[config.mk]
export PLATFORM = asap7
export DESIGN_NAME = fetch_unit_flat
export DESIGN_NICKNAME = d
export VERILOG_FILES = /design/src/rtl/pipeline_pkg.sv /design/src/rtl/fetch_unit_if.sv /design/src/rtl/fetch_hold_buf.sv /design/src/rtl/fetch_unit.sv /design/src/flat_wrapper.sv
export SDC_FILE = /design/constraint.sdc
export NUM_CORES = 1
export LEC_CHECK = 0
export BUFFER_PORTS_ARGS = -buffer_cell BUFx2_ASAP7_75t_R
export CORE_UTILIZATION = 63
export CORNER = WC
export CTS_BUF_LIST = BUFx16f_ASAP7_75t_R
export DETAILED_ROUTE_END_ITERATION = 6
export GPL_TIMING_DRIVEN = 0
export PLACE_DENSITY = 0.91
export SLEW_MARGIN = 20
export SYNTH_ARGS = -nofsm -noshare
export SYNTH_HDL_FRONTEND = slang
export SYNTH_SLANG_ARGS = --single-unit
[constraint.sdc]
# times in ps, capacitances in fF
create_clock -name clk -period 1542 [get_ports clk]
set_input_delay 231.3 -clock clk [delete_from_list [all_inputs] [get_ports clk]]
set_output_delay 231.3 -clock clk [all_outputs]
set_load 1 [all_outputs]
[src/rtl/pipeline_pkg.sv]
// Shared pipeline types and constants for the fetch stage.
// Optional perf counters elsewhere are enabled by defining FETCH_PERF_EN.
package pipeline_pkg;
   localparam int unsigned XLEN    = 64;
   localparam int unsigned INSTR_W = 32;

   localparam logic [31:0] NOP_INSTR = 32'h00000013;

   typedef enum logic [1:0] {
      FETCH,
      WAIT,
      DROP
   } fetch_state_e;
endpackage

[src/rtl/fetch_unit_if.sv]
// Fetch-stage bus: hazard controls, instruction-memory handshake and IF/ID outputs.
// master = fetch unit side, slave = environment (hazard unit, imem, decode).
interface fetch_unit_if #(
   parameter int unsigned REG_WIDTH   = pipeline_pkg::XLEN,
   parameter int unsigned INSTR_WIDTH = pipeline_pkg::INSTR_W
);
   logic                   stall;
   logic                   flush;
   logic [REG_WIDTH-1:0]   redirect_pc;
   logic                   imem_req;
   logic [REG_WIDTH-1:0]   imem_addr;
   logic                   imem_rvalid;
   logic [INSTR_WIDTH-1:0] imem_rdata;
   logic                   if_id_valid;
   logic [REG_WIDTH-1:0]   if_id_pc;
   logic [INSTR_WIDTH-1:0] if_id_instr;

   modport master (
      input  stall, flush, redirect_pc, imem_rvalid, imem_rdata,
      output imem_req, imem_addr, if_id_valid, if_id_pc, if_id_instr
   );

   modport slave (
      output stall, flush, redirect_pc, imem_rvalid, imem_rdata,
      input  imem_req, imem_addr, if_id_valid, if_id_pc, if_id_instr
   );
endinterface

[src/rtl/fetch_hold_buf.sv]
// One-entry {pc, instr} buffer absorbing a fetch response that lands during a stall.
module fetch_hold_buf #(
   parameter int unsigned REG_WIDTH   = 64,
   parameter int unsigned INSTR_WIDTH = 32
) (
   input  logic                   clk,
   input  logic                   rst,
   input  logic                   capture_i,
   input  logic                   release_i,
   input  logic                   clear_i,
   input  logic [REG_WIDTH-1:0]   pc_i,
   input  logic [INSTR_WIDTH-1:0] instr_i,
   output logic                   buf_valid_o,
   output logic [REG_WIDTH-1:0]   buf_pc_o,
   output logic [INSTR_WIDTH-1:0] buf_instr_o
);
   logic                   valid_q, valid_d;
   logic [REG_WIDTH-1:0]   pc_q, pc_d;
   logic [INSTR_WIDTH-1:0] instr_q, instr_d;

   always_comb begin
      valid_d = valid_q;
      pc_d    = pc_q;
      instr_d = instr_q;
      if (clear_i) begin
         valid_d = 1'b0;
      end else if (capture_i) begin
         valid_d = 1'b1;
         pc_d    = pc_i;
         instr_d = instr_i;
      end else if (release_i) begin
         valid_d = 1'b0;
      end
   end

   always_ff @(posedge clk) begin
      if (rst) begin
         valid_q <= 1'b0;
         pc_q    <= '0;
         instr_q <= '0;
      end else begin
         valid_q <= valid_d;
         pc_q    <= pc_d;
         instr_q <= instr_d;
      end
   end

   assign buf_valid_o = valid_q;
   assign buf_pc_o    = pc_q;
   assign buf_instr_o = instr_q;
endmodule

[src/rtl/fetch_unit.sv]
// Fetch stage: owns the PC, issues one outstanding imem request, loads IF/ID.
// Define FETCH_PERF_EN to add perf_fetched / perf_dropped saturating counters.
module fetch_unit
   import pipeline_pkg::*;
#(
   parameter int unsigned          REG_WIDTH   = 64,
   parameter int unsigned          INSTR_WIDTH = 32,
   parameter logic [REG_WIDTH-1:0] RESET_PC    = '0
) (
   input  logic                clk,
   input  logic                rst,
   fetch_unit_if.master        bus
`ifdef FETCH_PERF_EN
   ,
   output logic [31:0]         perf_fetched,
   output logic [31:0]         perf_dropped
`endif
);
   localparam logic [INSTR_WIDTH-1:0] NOP = INSTR_WIDTH'(NOP_INSTR);

   fetch_state_e           state_q, state_d;
   logic [REG_WIDTH-1:0]   pc_q, pc_d;
   logic [REG_WIDTH-1:0]   req_pc_q, req_pc_d;
   logic                   ifv_q, ifv_d;
   logic [REG_WIDTH-1:0]   ifpc_q, ifpc_d;
   logic [INSTR_WIDTH-1:0] ifin_q, ifin_d;

   logic                   req;
   logic                   deliver;
   logic                   discard;
   logic                   buf_valid;
   logic [REG_WIDTH-1:0]   buf_pc;
   logic [INSTR_WIDTH-1:0] buf_instr;
   logic                   buf_release;
   logic                   load_valid;

   assign req         = (state_q == FETCH) && !buf_valid && !bus.flush && !rst;
   assign deliver     = (state_q == WAIT) && bus.imem_rvalid && !bus.flush;
   assign discard     = bus.imem_rvalid &&
                        ((state_q == DROP) || ((state_q == WAIT) && bus.flush));
   assign buf_release = !bus.flush && !bus.stall && buf_valid;
   assign load_valid  = !bus.flush && !bus.stall && (buf_valid || deliver);

   assign bus.imem_req    = req;
   assign bus.imem_addr   = pc_q;
   assign bus.if_id_valid = ifv_q;
   assign bus.if_id_pc    = ifpc_q;
   assign bus.if_id_instr = ifin_q;

   fetch_hold_buf #(
      .REG_WIDTH   (REG_WIDTH),
      .INSTR_WIDTH (INSTR_WIDTH)
   ) u_hold_buf (
      .clk         (clk),
      .rst         (rst),
      .capture_i   (deliver && bus.stall),
      .release_i   (buf_release),
      .clear_i     (bus.flush),
      .pc_i        (req_pc_q),
      .instr_i     (bus.imem_rdata),
      .buf_valid_o (buf_valid),
      .buf_pc_o    (buf_pc),
      .buf_instr_o (buf_instr)
   );

   always_comb begin
      state_d  = state_q;
      pc_d     = pc_q;
      req_pc_d = req_pc_q;
      unique case (state_q)
         FETCH: begin
            if (req) begin
               req_pc_d = pc_q;
               pc_d     = pc_q + REG_WIDTH'(4);
               state_d  = WAIT;
            end
         end
         WAIT: begin
            if (bus.imem_rvalid) state_d = FETCH;
            else if (bus.flush)  state_d = DROP;
         end
         DROP: begin
            // A response here always retires the squashed request, flush or not.
            if (bus.imem_rvalid) state_d = FETCH;
         end
         default: state_d = FETCH;
      endcase
      if (bus.flush) pc_d = bus.redirect_pc;
   end

   always_comb begin
      ifv_d  = ifv_q;
      ifpc_d = ifpc_q;
      ifin_d = ifin_q;
      if (bus.flush) begin
         ifv_d  = 1'b0;
         ifin_d = NOP;
      end else if (!bus.stall) begin
         if (buf_valid) begin
            ifv_d  = 1'b1;
            ifpc_d = buf_pc;
            ifin_d = buf_instr;
         end else if (deliver) begin
            ifv_d  = 1'b1;
            ifpc_d = req_pc_q;
            ifin_d = bus.imem_rdata;
         end else begin
            ifv_d  = 1'b0;
            ifin_d = NOP;
         end
      end
   end

   always_ff @(posedge clk) begin
      if (rst) begin
         state_q  <= FETCH;
         pc_q     <= RESET_PC;
         req_pc_q <= '0;
         ifv_q    <= 1'b0;
         ifpc_q   <= '0;
         ifin_q   <= NOP;
      end else begin
         state_q  <= state_d;
         pc_q     <= pc_d;
         req_pc_q <= req_pc_d;
         ifv_q    <= ifv_d;
         ifpc_q   <= ifpc_d;
         ifin_q   <= ifin_d;
      end
   end

`ifdef FETCH_PERF_EN
   logic [31:0] fetched_q, fetched_d;
   logic [31:0] dropped_q, dropped_d;

   always_comb begin
      fetched_d = fetched_q;
      dropped_d = dropped_q;
      if (load_valid && (fetched_q != '1)) fetched_d = fetched_q + 32'd1;
      if (discard && (dropped_q != '1))    dropped_d = dropped_q + 32'd1;
   end

   always_ff @(posedge clk) begin
      if (rst) begin
         fetched_q <= '0;
         dropped_q <= '0;
      end else begin
         fetched_q <= fetched_d;
         dropped_q <= dropped_d;
      end
   end

   assign perf_fetched = fetched_q;
   assign perf_dropped = dropped_q;
`else
   logic unused_perf;
   assign unused_perf = load_valid ^ discard;
`endif

`ifndef SYNTHESIS
   always_ff @(posedge clk) begin
      if (!rst) begin
         assert (!(bus.imem_rvalid && (state_q == FETCH)))
            else $error("imem_rvalid with no request outstanding");
      end
   end
`endif
endmodule

[src/flat_wrapper.sv]
// flat-port wrapper written by rule: the top's interface ports become plain ports
module fetch_unit_flat import pipeline_pkg::*;
#(
   parameter int unsigned          REG_WIDTH   = 64,
   parameter int unsigned          INSTR_WIDTH = 32,
   parameter logic [REG_WIDTH-1:0] RESET_PC    = '0
)
  (clk, rst, bus_stall, bus_flush, bus_redirect_pc, bus_imem_rvalid, bus_imem_rdata, bus_imem_req, bus_imem_addr, bus_if_id_valid, bus_if_id_pc, bus_if_id_instr);
  fetch_unit_if #(.REG_WIDTH(REG_WIDTH), .INSTR_WIDTH(INSTR_WIDTH)) bus_i ();
  input  logic clk;
  input  logic rst;
  input wire logic [$bits(bus_i.stall)-1:0] bus_stall;
  input wire logic [$bits(bus_i.flush)-1:0] bus_flush;
  input wire logic [$bits(bus_i.redirect_pc)-1:0] bus_redirect_pc;
  input wire logic [$bits(bus_i.imem_rvalid)-1:0] bus_imem_rvalid;
  input wire logic [$bits(bus_i.imem_rdata)-1:0] bus_imem_rdata;
  output wire logic [$bits(bus_i.imem_req)-1:0] bus_imem_req;
  output wire logic [$bits(bus_i.imem_addr)-1:0] bus_imem_addr;
  output wire logic [$bits(bus_i.if_id_valid)-1:0] bus_if_id_valid;
  output wire logic [$bits(bus_i.if_id_pc)-1:0] bus_if_id_pc;
  output wire logic [$bits(bus_i.if_id_instr)-1:0] bus_if_id_instr;
  assign bus_i.stall = bus_stall;
  assign bus_i.flush = bus_flush;
  assign bus_i.redirect_pc = bus_redirect_pc;
  assign bus_i.imem_rvalid = bus_imem_rvalid;
  assign bus_i.imem_rdata = bus_imem_rdata;
  assign bus_imem_req = bus_i.imem_req;
  assign bus_imem_addr = bus_i.imem_addr;
  assign bus_if_id_valid = bus_i.if_id_valid;
  assign bus_if_id_pc = bus_i.if_id_pc;
  assign bus_if_id_instr = bus_i.if_id_instr;
  fetch_unit #(.REG_WIDTH(REG_WIDTH), .INSTR_WIDTH(INSTR_WIDTH), .RESET_PC(RESET_PC)) u_core (.clk(clk), .rst(rst), .bus(bus_i));
endmodule
==> impl_metrics.csv, run 1 <==
group,metric,value,unit
logic_synthesis,dominantRegCellSynth,"DFFHQNx1",
logic_synthesis,synth_nets,2028,
floorplanning,placeableCoreArea,372.7,µm²
clock_network,cts_tree,"done",
route,drt_first_iter_violations,649,
sta,period_share,57.58,%
sta,max_freq,1.126,GHz
route,dr.pass1.iters,4,
logic_synthesis,synth_area_leaders,"DFFHQNx1 39%, OA211x2 12%, BUFx2 10%",
logic_synthesis,syn_area_per_cell,0.1243,µm²
clock_network,clock_tree.buffer_depth,3,
placed_design,io_buffer_count,261,
worst_setup_path,cp_max_fo,10,
sta,rsz0062_at_grt,"false",
hold_path,hold_class,"reg2reg",
clock_network,clkLatencyLatePin,102,ps
layout,fin_util,72.26,%
sta,hold_viol_final,0,
status,outcome,"complete, no violations",
layout,layout.cells.non_filler,2358,
route,m2_length,2018,µm
floorplanning,die_h,21.50,µm
global_route,first_global_vias,16960,
route,via_per_inst,8.042,
route,vias,18960,
logic_synthesis,synth_top_area_share,39.43,%
sta,worst_pin_slew,115.1,ps
sta,relSlewSlack,64.03,%
layout,mostFrequentLayoutCells,"599 x BUFx2, 324 x DFFHQNx1, 283 x INVx1",
clock_network,clkSinkCount,324,
sta,finalMaxSlewViolations,0,
logic_synthesis,synth_area,239.6,µm²
global_route,grt-ovfl-total,0,
sta,finalSetupTns,0,ps
route,m3_length,2842,µm
worst_setup_path,critPathArrivalTime,657,ps
logic_synthesis,yosysWarnings,1,
sta,setup_ws,654.2,ps
worst_setup_path,worst_ep_required_time,1311,ps
logic_synthesis,ys_types,31,
placed_design,hpwl,4670,µm
clock_network,cts_setup_buffers,0,
floorplanning,die_w,21.50,µm
run,max_cap_viol_count,0,
floorplanning,start_util,64.29,%
sta,final-setup-viol-count,0,
power,ir_drop,0.7715,mV
global_route,grt_pass1_wl,9153,µm
sta,final.setup_skew,10.82,ps
route,final_antenna_net_count,0,
clock_network,hold_buffers,0,
logic_synthesis,ys_seq_area_share,39.43,%
placed_design,preCtsSetupSlack,666.7,ps
logic_synthesis,yosysTopAreaCell,"DFFHQNx1",
logic_synthesis,async_flop_share,0,%
route,routed_wl,6078,µm
sta,fin_crit,887.8,ps
clock_network,cts_buffers,18,
layout,drive_above_1_share,47.79,%
route,route.m4.wl,969,µm
logic_synthesis,synthCells,1927,
worst_setup_path,path_class,"in2out",
worst_setup_path,start_kind,"input pin",
layout,antenna_cells,0,
power,p_per_area,1496,mW/mm²
route,drc,0,
clock_network,clk_pin_slew_worst_paths,22,ps
floorplanning,io_pins,263,
global_route,grt_max_degree,24,
global_route,grt_usage,15.40,%
clock_network,cts-htree-levels,1,
worst_setup_path,critPathCaptureType,"output pin",
power,static-leakage-power,3652,nW
layout,synthToLayoutAreaGrowth,12.40,%
layout,final_common_cell,"BUFx2",
floorplanning,fp.dieArea,462.3,µm²
placed_design,dp_cells,2330,
clock_network,clock-root-buffer,"BUFx16f",
floorplanning,row_count,71,
sta,hold_slack,85.37,ps
logic_synthesis,ys_seq_elements,324,
layout,layout.nets,2309,
clock_network,cts.repair.resized,0,
placed_design,gp_congestion,0.6060,
route,wl_per_cell,2.578,µm
## final cells by class
cell class	count	area (µm²)
clock buffers	19	6.094
flip-flops and latches	324	94.48
repair buffers	261	19.03
inverters	277	12.12
clock inverters	9	0.4374
multi-input cells	983	107.7
fillers	1845	103.4
well taps	142	4.141
plain buffers	343	25.25
## cell usage after synthesis (40+ instances only)
master	count
AO21x1	61
AOI211x1	75
BUFx2	338
DFFHQNx1	324
INVx1	277
NAND2x1	139
NOR2x1	59
OA211x2	253
OA21x2	50
OR2x2	81
OR3x1	40
## final timing paths
| kind | to | startpoint | slack (ps) | cells past startpoint |
|---|---|---|---|---|
| worst max-delay path | bus_imem_req | bus_flush | 654 | 7 |
| worst min-delay path | u_core.bus.if_id_pc[60] | u_core.bus.if_id_pc[60] | 85 | 1 |
| worst max register to register | u_core.bus.imem_addr[48] | u_core.bus.imem_addr[3] | 935 | 8 |
| worst min register to register | u_core.bus.if_id_pc[60] | u_core.bus.if_id_pc[60] | 85 | 1 |
## routing by layer
layer / global-route usage (%) / part of all wire (%)
M7: 0 / 0
M3: 31.05 / 47
M6: 0 / 0.082
M5: 3.589 / 4.0
M2: 35.82 / 33
M4: 4.656 / 16
## power breakdown
group / internal (mW) / switching [mW]
clock network: 0.0673 / 0.0652
registers: 0.206 / 0.00698
logic: 0.0265 / 0.0270
total: 0.300 / 0.0993
## critical path, cell delays in order
cell and delay [ps]:
BUFx2 39, OR5x1 99, INVx1 42, BUFx2 64, BUFx2 60, BUFx2 67
BUFx2 47
## flip-flops by register name (all words and copies together), names as in the netlist
name                           count
u_core.bus.if_id_pc               64
u_core.bus.imem_addr              64
u_core.req_pc_q                   64
u_core.u_hold_buf.buf_pc_o        64
u_core.bus.if_id_instr            32
u_core.u_hold_buf.buf_instr_o     32
u_core.state_q                     2
u_core.bus.if_id_valid             1
u_core.u_hold_buf.buf_valid_o      1
## per-stage QoR
step           area (µm²)  total power, mW
6_report            269.3           0.4030
5_1_grt             269.3           0.4106
4_1_cts             269.3           0.4020
3_5_place_dp        262.8           0.2755
3_3_place_gp        262.8           0.2745
2_1_floorplan       239.6           0.2594
## cell families after synthesis
logic type             after synthesis  synth area share, %
buffers and inverters              620                15.60
AO/OA/AOI/OAI                      551                28.27
flip-flops                         324                39.43
AND/OR/NAND/NOR                    419                15.83
XOR/XNOR                            13               0.8702
Power figures use the tool's default switching activity.
==> run 2: changes to the inputs <==
CORE_UTILIZATION = 53   (was 63)
PLACE_DENSITY = 0.82   (was 0.91)
clock period = 800 ps   (was 1542 ps; I/O delays follow)
==> run 2 against run 1 <==
Via count fell by 0.83%. Critical path type is now reg2out. Die area increased by 17%. Sequential cell count unchanged. Worst setup slack worse by 590 ps. Routed wire length up 2.1%. Clock skew shrank 0.75 ps.
==> impl_metrics.csv, run 2 (synthesized netlist as in run 1, its figures left out) <==
group,metric,value,unit
route,routed_wl,6203,µm
layout,synthToLayoutAreaGrowth,12.96,%
run,max_cap_viol_count,0,
worst_setup_path,path_class,"reg2out",
layout,fill_cells,2287,
status,outcome,"complete, no violations",
route,via_per_inst,7.915,
clock_network,clkSinkCount,324,
worst_setup_path,start_kind,"register",
floorplanning,die_w,23.26,µm
sta,setup_ws,60.98,ps
power,static-leakage-power,3671,nW
global_route,first_global_vias,16580,
global_route,grt_max_degree,24,
route,drt_first_iter_violations,657,
clock_network,cts-htree-levels,1,
clock_network,clock_tree.buffer_depth,3,
worst_setup_path,crit_family,"buffers and inverters",
route,final_antenna_net_count,0,
clock_network,cts_tree,"done",
sta,finalSetupTns,0,ps
sta,period_share,92.38,%
layout,layout.nets,2310,
sta,rsz0062_at_grt,"false",
layout,layout.cells.non_filler,2376,
layout,final_common_cell,"BUFx2",
clock_network,clk_pin_slew_worst_paths,27,ps
layout,seqCellArea,94.48,µm²
clock_network,clock-root-buffer,"BUFx16f",
layout,drive_above_1_share,48.11,%
layout,fin_area,270.6,µm²
floorplanning,die_h,23.26,µm
hold_path,hold_class,"in2reg",
placed_design,dpl_cell_area,263.2,µm²
worst_setup_path,critPathCaptureType,"output pin",
sta,final-setup-viol-count,0,
worst_setup_path,critPathArrivalTime,619,ps
clock_network,cts_setup_buffers,0,
global_route,grt_usage,13.40,%
sta,final.setup_skew,10.07,ps
placed_design,preCtsSetupSlack,135.6,ps
clock_network,clkLatencyLatePin,102,ps
sta,max_freq,1.353,GHz
layout,multiInputGateArea,107.7,µm²
layout,antenna_cells,0,
global_route,grt-ovfl-total,0,
global_route,grt_pass1_wl,9173,µm
sta,worst_pin_slew,120.0,ps
clock_network,cts.repair.resized,0,
sta,finalMaxSlewViolations,0,
floorplanning,start_util,53.61,%
worst_setup_path,slowest_stage,"OR5x1",
clock_network,cts_buffers,19,
sta,hold_viol_final,0,
placed_design,hpwl,4818,µm
placed_design,io_buffer_count,261,
route,drc,0,
placed_design,dp_cells,2344,
route,dr.pass1.iters,4,
placed_design,gp_congestion,0.6205,
worst_setup_path,cp.buffers_inverters,6,
power,power,794.8,µW
worst_setup_path,worst_ep_required_time,680,ps
power,ir_drop,2.520,mV
layout,mostFrequentLayoutCells,"599 x BUFx2, 324 x DFFHQNx1, 278 x INVx1",
floorplanning,fp.dieArea,541.1,µm²
floorplanning,row_count,78,
floorplanning,io_pins,263,
worst_setup_path,cpMostUsedCell,"BUFx2",
worst_setup_path,path_cells,"INVx1 > OR5x1 > INVx1 > BUFx2 > BUFx2 > BUFx2 > BUFx2",
worst_setup_path,cp_max_fo,10,
worst_setup_path,cp_slowest_stage_delay,101,ps
sta,fin_crit,739.0,ps
floorplanning,placeableCoreArea,446.9,µm²
power,p_per_area,2937,mW/mm²
route,vias,18810,
clock_network,hold_buffers,0,
sta,relSlewSlack,62.51,%
route,wl_per_cell,2.611,µm
==> run 2: cell types whose count changed in the layout (fill, tap and decap cells not counted), sizes merged <==
cell  delta
INV      +2
BUF      +2
==> run 2: area by class of cell <==
class	count	share of cell area, %
Buffer	343	9.331
Clock buffer	21	2.489
Clock inverter	11	0.2694
Inverter	277	4.477
Multi-Input combinational cell	983	39.81
Sequential cell	324	34.91
Tap cell	156	1.681
Timing Repair Buffer	261	7.030
==> run 2: final timing paths <==
kind         depth (start not counted)                        to                    start  slack [ps]
min reg2reg                          1   u_core.bus.if_id_pc[58]  u_core.bus.if_id_pc[58]          85
max reg2reg                          8  u_core.bus.imem_addr[48]  u_core.bus.imem_addr[3]         197
min                                  3  u_core.bus.imem_addr[42]      bus_redirect_pc[42]          48
max                                  7              bus_imem_req        u_core.state_q[0]          61
==> run 2: per-stage QoR <==
| stage | util, % | hold WS (ps) |
|---|---|---|
| after floorplan | - | 82.47 |
| after global placement | 58.88 | 85.44 |
| after detailed placement | 58.88 | 84.65 |
| after CTS | 60.55 | 47.56 |
| after global routing | 60.55 | 51.25 |
| final | 60.55 | 48.47 |
==> run 2: layer usage <==
metal / share of wire (%) / routed length (µm) / GRT usage, %
M2: 36 / 2208 / 32.03
M3: 47 / 2918 / 27.23
M4: 14 / 878 / 3.303
M5: 3.2 / 196 / 2.611
M6: 0 / 0 / 0
M7: 0 / 0 / 0
==> run 2: report_power, final <==
part           total [mW]  leakage [nW]  switching (mW)  internal, mW
logic               0.106          2660          0.0522        0.0511
clock network       0.277           158           0.132         0.145
registers           0.412           852          0.0135         0.398
==> run 2: tightest hold or removal path, stage by stage <==
cell and delay [ps]:
BUFx2 24, AOI22x1 15, AOI21x1 13
==> run 3: changes to the inputs <==
REMOVE_ABC_BUFFERS = 1   (was unset)
SYNTH_HIERARCHICAL = 1   (was unset)
SYNTH_MINIMUM_KEEP_SIZE = 0   (was unset)
==> run 3 against run 2 <==
Largest power group unchanged. Count of clock-buffer cells in the layout is 2 lower. Combinational power shrank 9%. Final cell count fell by 8.7%. Non-clock buffer count down 283. Cell area shrank 3.7%. Total power decreased by 1.8%. Clock skew grew 0.54 ps. Sequential power is essentially flat. Utilization decreased by 3.8 points. First-iteration DRC count down 39%. Critical path depth increased by 2.
==> impl_metrics.csv, run 3 <==
group,metric,value,unit
clock_network,clkLatencyLatePin,101,ps
sta,rsz0062_at_grt,"false",
layout,seqCellArea,94.48,µm²
logic_synthesis,ys_seq_area_share,38.26,%
status,outcome,"complete, no violations",
global_route,grt_usage,11.98,%
route,wl_per_cell,2.665,µm
route,vias,17810,
route,final_antenna_net_count,0,
logic_synthesis,synthCells,2002,
floorplanning,row_count,79,
global_route,grt-ovfl-total,0,
logic_synthesis,ys_types,36,
worst_setup_path,setup.worst_path.start,"u_core/u_hold_buf/buf_valid_o",
clock_network,hold_buffers,0,
placed_design,io_buffer_count,262,
run,max_cap_viol_count,0,
power,clkPwrFrac,35.1,%
route,dr.pass1.iters,4,
placed_design,gp_congestion,0.5437,
hold_path,hold_class,"in2reg",
floorplanning,die_w,23.59,µm
floorplanning,die_h,23.59,µm
sta,relSlewSlack,26.33,%
power,static-leakage-power,3460,nW
worst_setup_path,worst_ep_required_time,680,ps
power,p_per_area,2994,mW/mm²
clock_network,clock_tree.buffer_depth,3,
route,via_per_inst,8.210,
clock_network,cts-htree-levels,1,
hold_path,hp-start,"rst",
logic_synthesis,dominantRegCellSynth,"DFFHQNx1",
worst_setup_path,reg2reg_from,"u_core/bus.imem_addr[13]",
worst_setup_path,critPathCaptureType,"output pin",
worst_setup_path,path_class,"reg2out",
logic_synthesis,synth_area_leaders,"DFFHQNx1 38%, OA211x2 12%, BUFx2 8.1%",
logic_synthesis,yosysMostFrequentCell,"INVx1",
logic_synthesis,synth_area,246.9,µm²
worst_setup_path,cp_slowest_stage_delay,102,ps
power,ir_drop,2.643,mV
power,power,780.8,µW
power,power.switching,199.9,µW
sta,finalMaxSlewViolations,0,
worst_setup_path,slowest_stage,"OR5x2",
route,route.m4.wl,686,µm
worst_setup_path,cp.buffers_inverters,8,
placed_design,hpwl,3974,µm
floorplanning,fp.dieArea,556.3,µm²
sta,worst_pin_slew,235.7,ps
sta,max_freq,1.312,GHz
sta,period_share,95.26,%
logic_synthesis,yosysTopAreaCell,"DFFHQNx1",
clock_network,clk_pin_slew_worst_paths,26,ps
worst_setup_path,path_cells,"INVx4 > BUFx16f > OR5x2 > BUFx6f > INVx5 > BUFx12f > BUFx12 > BUFx16f > BUFx2",
sta,final-setup-viol-count,0,
worst_setup_path,cpMostUsedCell,"BUFx16f",
route,drc,0,
sta,final.setup_skew,10.61,ps
floorplanning,start_util,53.73,%
power,p_int,577.4,µW
route,m3_length,2780,µm
sta,hold_viol_final,0,
clock_network,clkSinkCount,324,
logic_synthesis,synth_top_area_share,38.26,%
layout,final_common_cell,"INVx1",
route,routed_wl,5781,µm
global_route,first_global_vias,16240,
route,drt_first_iter_violations,404,
route,m2_length,2137,µm
layout,multiInputGateArea,107.4,µm²
worst_setup_path,critPathArrivalTime,642,ps
power,combPwrFrac,12.3,%
clock_network,clock-root-buffer,"BUFx16f",
layout,drive_above_1_share,37.05,%
sta,hold_slack,52.49,ps
logic_synthesis,syn_area_per_cell,0.1233,µm²
power,netSwitchingFraction,25.60,%
layout,layout.nets,2100,
logic_synthesis,ys_seq_elements,324,
worst_setup_path,cp_max_fo,34,
layout,mostFrequentLayoutCells,"343 x INVx1, 324 x DFFHQNx1, 264 x BUFx2",
layout,antenna_cells,0,
power,power_frac_seq,52.6,%
route,top_layer_used,"M6",
clock_network,cts_buffers,19,
global_route,grt_max_degree,62,
floorplanning,io_pins,263,
clock_network,cts_tree,"done",
logic_synthesis,async_flop_share,0,%
floorplanning,placeableCoreArea,459.6,µm²
worst_setup_path,start_kind,"register",
layout,fill_cells,2250,
layout,synthToLayoutAreaGrowth,5.592,%
logic_synthesis,yosysWarnings,34,
sta,fin_crit,762.1,ps
worst_setup_path,crit_family,"buffers and inverters",
global_route,grt_pass1_wl,8772,µm
logic_synthesis,synth_commonest_cells,"349 x INVx1, 324 x DFFHQNx1, 274 x BUFx2, 259 x OA211x2, 138 x OR3x1",
## run 3: cell types whose count changed after synthesis, moves of 10 or more
cell | previous run | this run
OR5x1 | 19 | 9
BUFx3 | 2 | 23
OR3x1 | 40 | 138
INVx1 | 277 | 349
BUFx6f | 3 | 43
OR2x2 | 81 | 10
OA21x2 | 50 | 73
NOR2x1 | 59 | 48
AO21x1 | 61 | 35
BUFx2 | 338 | 274
## run 3: final timing paths
kind / cells after the start / slack, ps / end
setup / recovery: 9 / 38 / bus_imem_req
hold / removal: 2 / 52 / u_core/bus.if_id_pc[8]
setup reg to reg: 6 / 129 / u_core/bus.imem_addr[57]
hold reg to reg: 1 / 85 / u_core/bus.if_id_pc[7]
## run 3: what timing repair did
item | CTS | global route
setup endpoints to repair | 1 | 1
resized for setup | 1 | 1
gates cloned | 1 | 0
pin swaps | 1 | 1
setup buffers | 1 | 3
## run 3: area by class of cell
| cell class | count | share of cell area [%] |
|---|---|---|
| multi-input combinational | 981 | 41.19 |
| sequential | 324 | 36.23 |
| timing repair buffer | 321 | 12.02 |
| inverter | 351 | 6.000 |
| clock buffer | 19 | 2.337 |
| tap | 158 | 1.767 |
| clock inverter | 14 | 0.4306 |
| timing repair inverter | 1 | 0.02237 |
## run 3: metrics by stage
| step | utilization (%) | setup TNS (ps) | area, µm² | worst slack (ps) | cells |
|---|---|---|---|---|---|
| 2_1_floorplan | - | -215537 | 217.3 | -1515 | 1656 |
| 3_3_place_gp | 52.43 | -413899 | 241.0 | -2255 | 2076 |
| 3_5_place_dp | 55.18 | -2.196 | 253.6 | -2.196 | 2132 |
| 4_1_cts | 56.78 | 0 | 261.0 | 0.9833 | 2167 |
| 5_1_grt | 56.74 | 0 | 260.7 | 16.12 | 2169 |
| 6_report | 56.74 | 0 | 260.7 | 37.94 | 2169 |
## run 3: logic make-up (layout without fill, tap and decap cells)
| family | count (synthesis) | in the layout | synth area share [%] |
|---|---|---|---|
| AND/OR/NAND/NOR | 432 | 432 | 15.97 |
| AO/OA/AOI/OAI | 539 | 539 | 26.86 |
| flip-flops | 324 | 324 | 38.26 |
| buffers and inverters | 697 | 706 | 18.26 |
| XOR/XNOR | 10 | 10 | 0.6495 |
## run 3: power groups by stage
stage	sequential, mW	combinational (mW)	clock (mW)
2_1_floorplan	0.421	0.0629	0
3_3_place_gp	0.423	0.0990	0
3_5_place_dp	0.423	0.0958	0
4_1_cts	0.411	0.0962	0.274
5_1_grt	0.412	0.100	0.285
6_report	0.411	0.0960	0.274
## run 3: routing by layer
layer  vias to the layer above  global-route usage, %
M1                        6615                      -
M2                        9633                  28.27
M3                        1366                  24.68
M4                         192                  3.127
M5                           2                  2.213
M6                           0                      0
M7                           -                      0
## run 3: worst register-to-register path, stage delays in order, from the launching register on
cell	delay, ps
DFFHQNx1	129
OR5x1	96
OR3x1	114
OR4x1	146
OR4x1	86
XNOR2x2	47
AO21x1	27
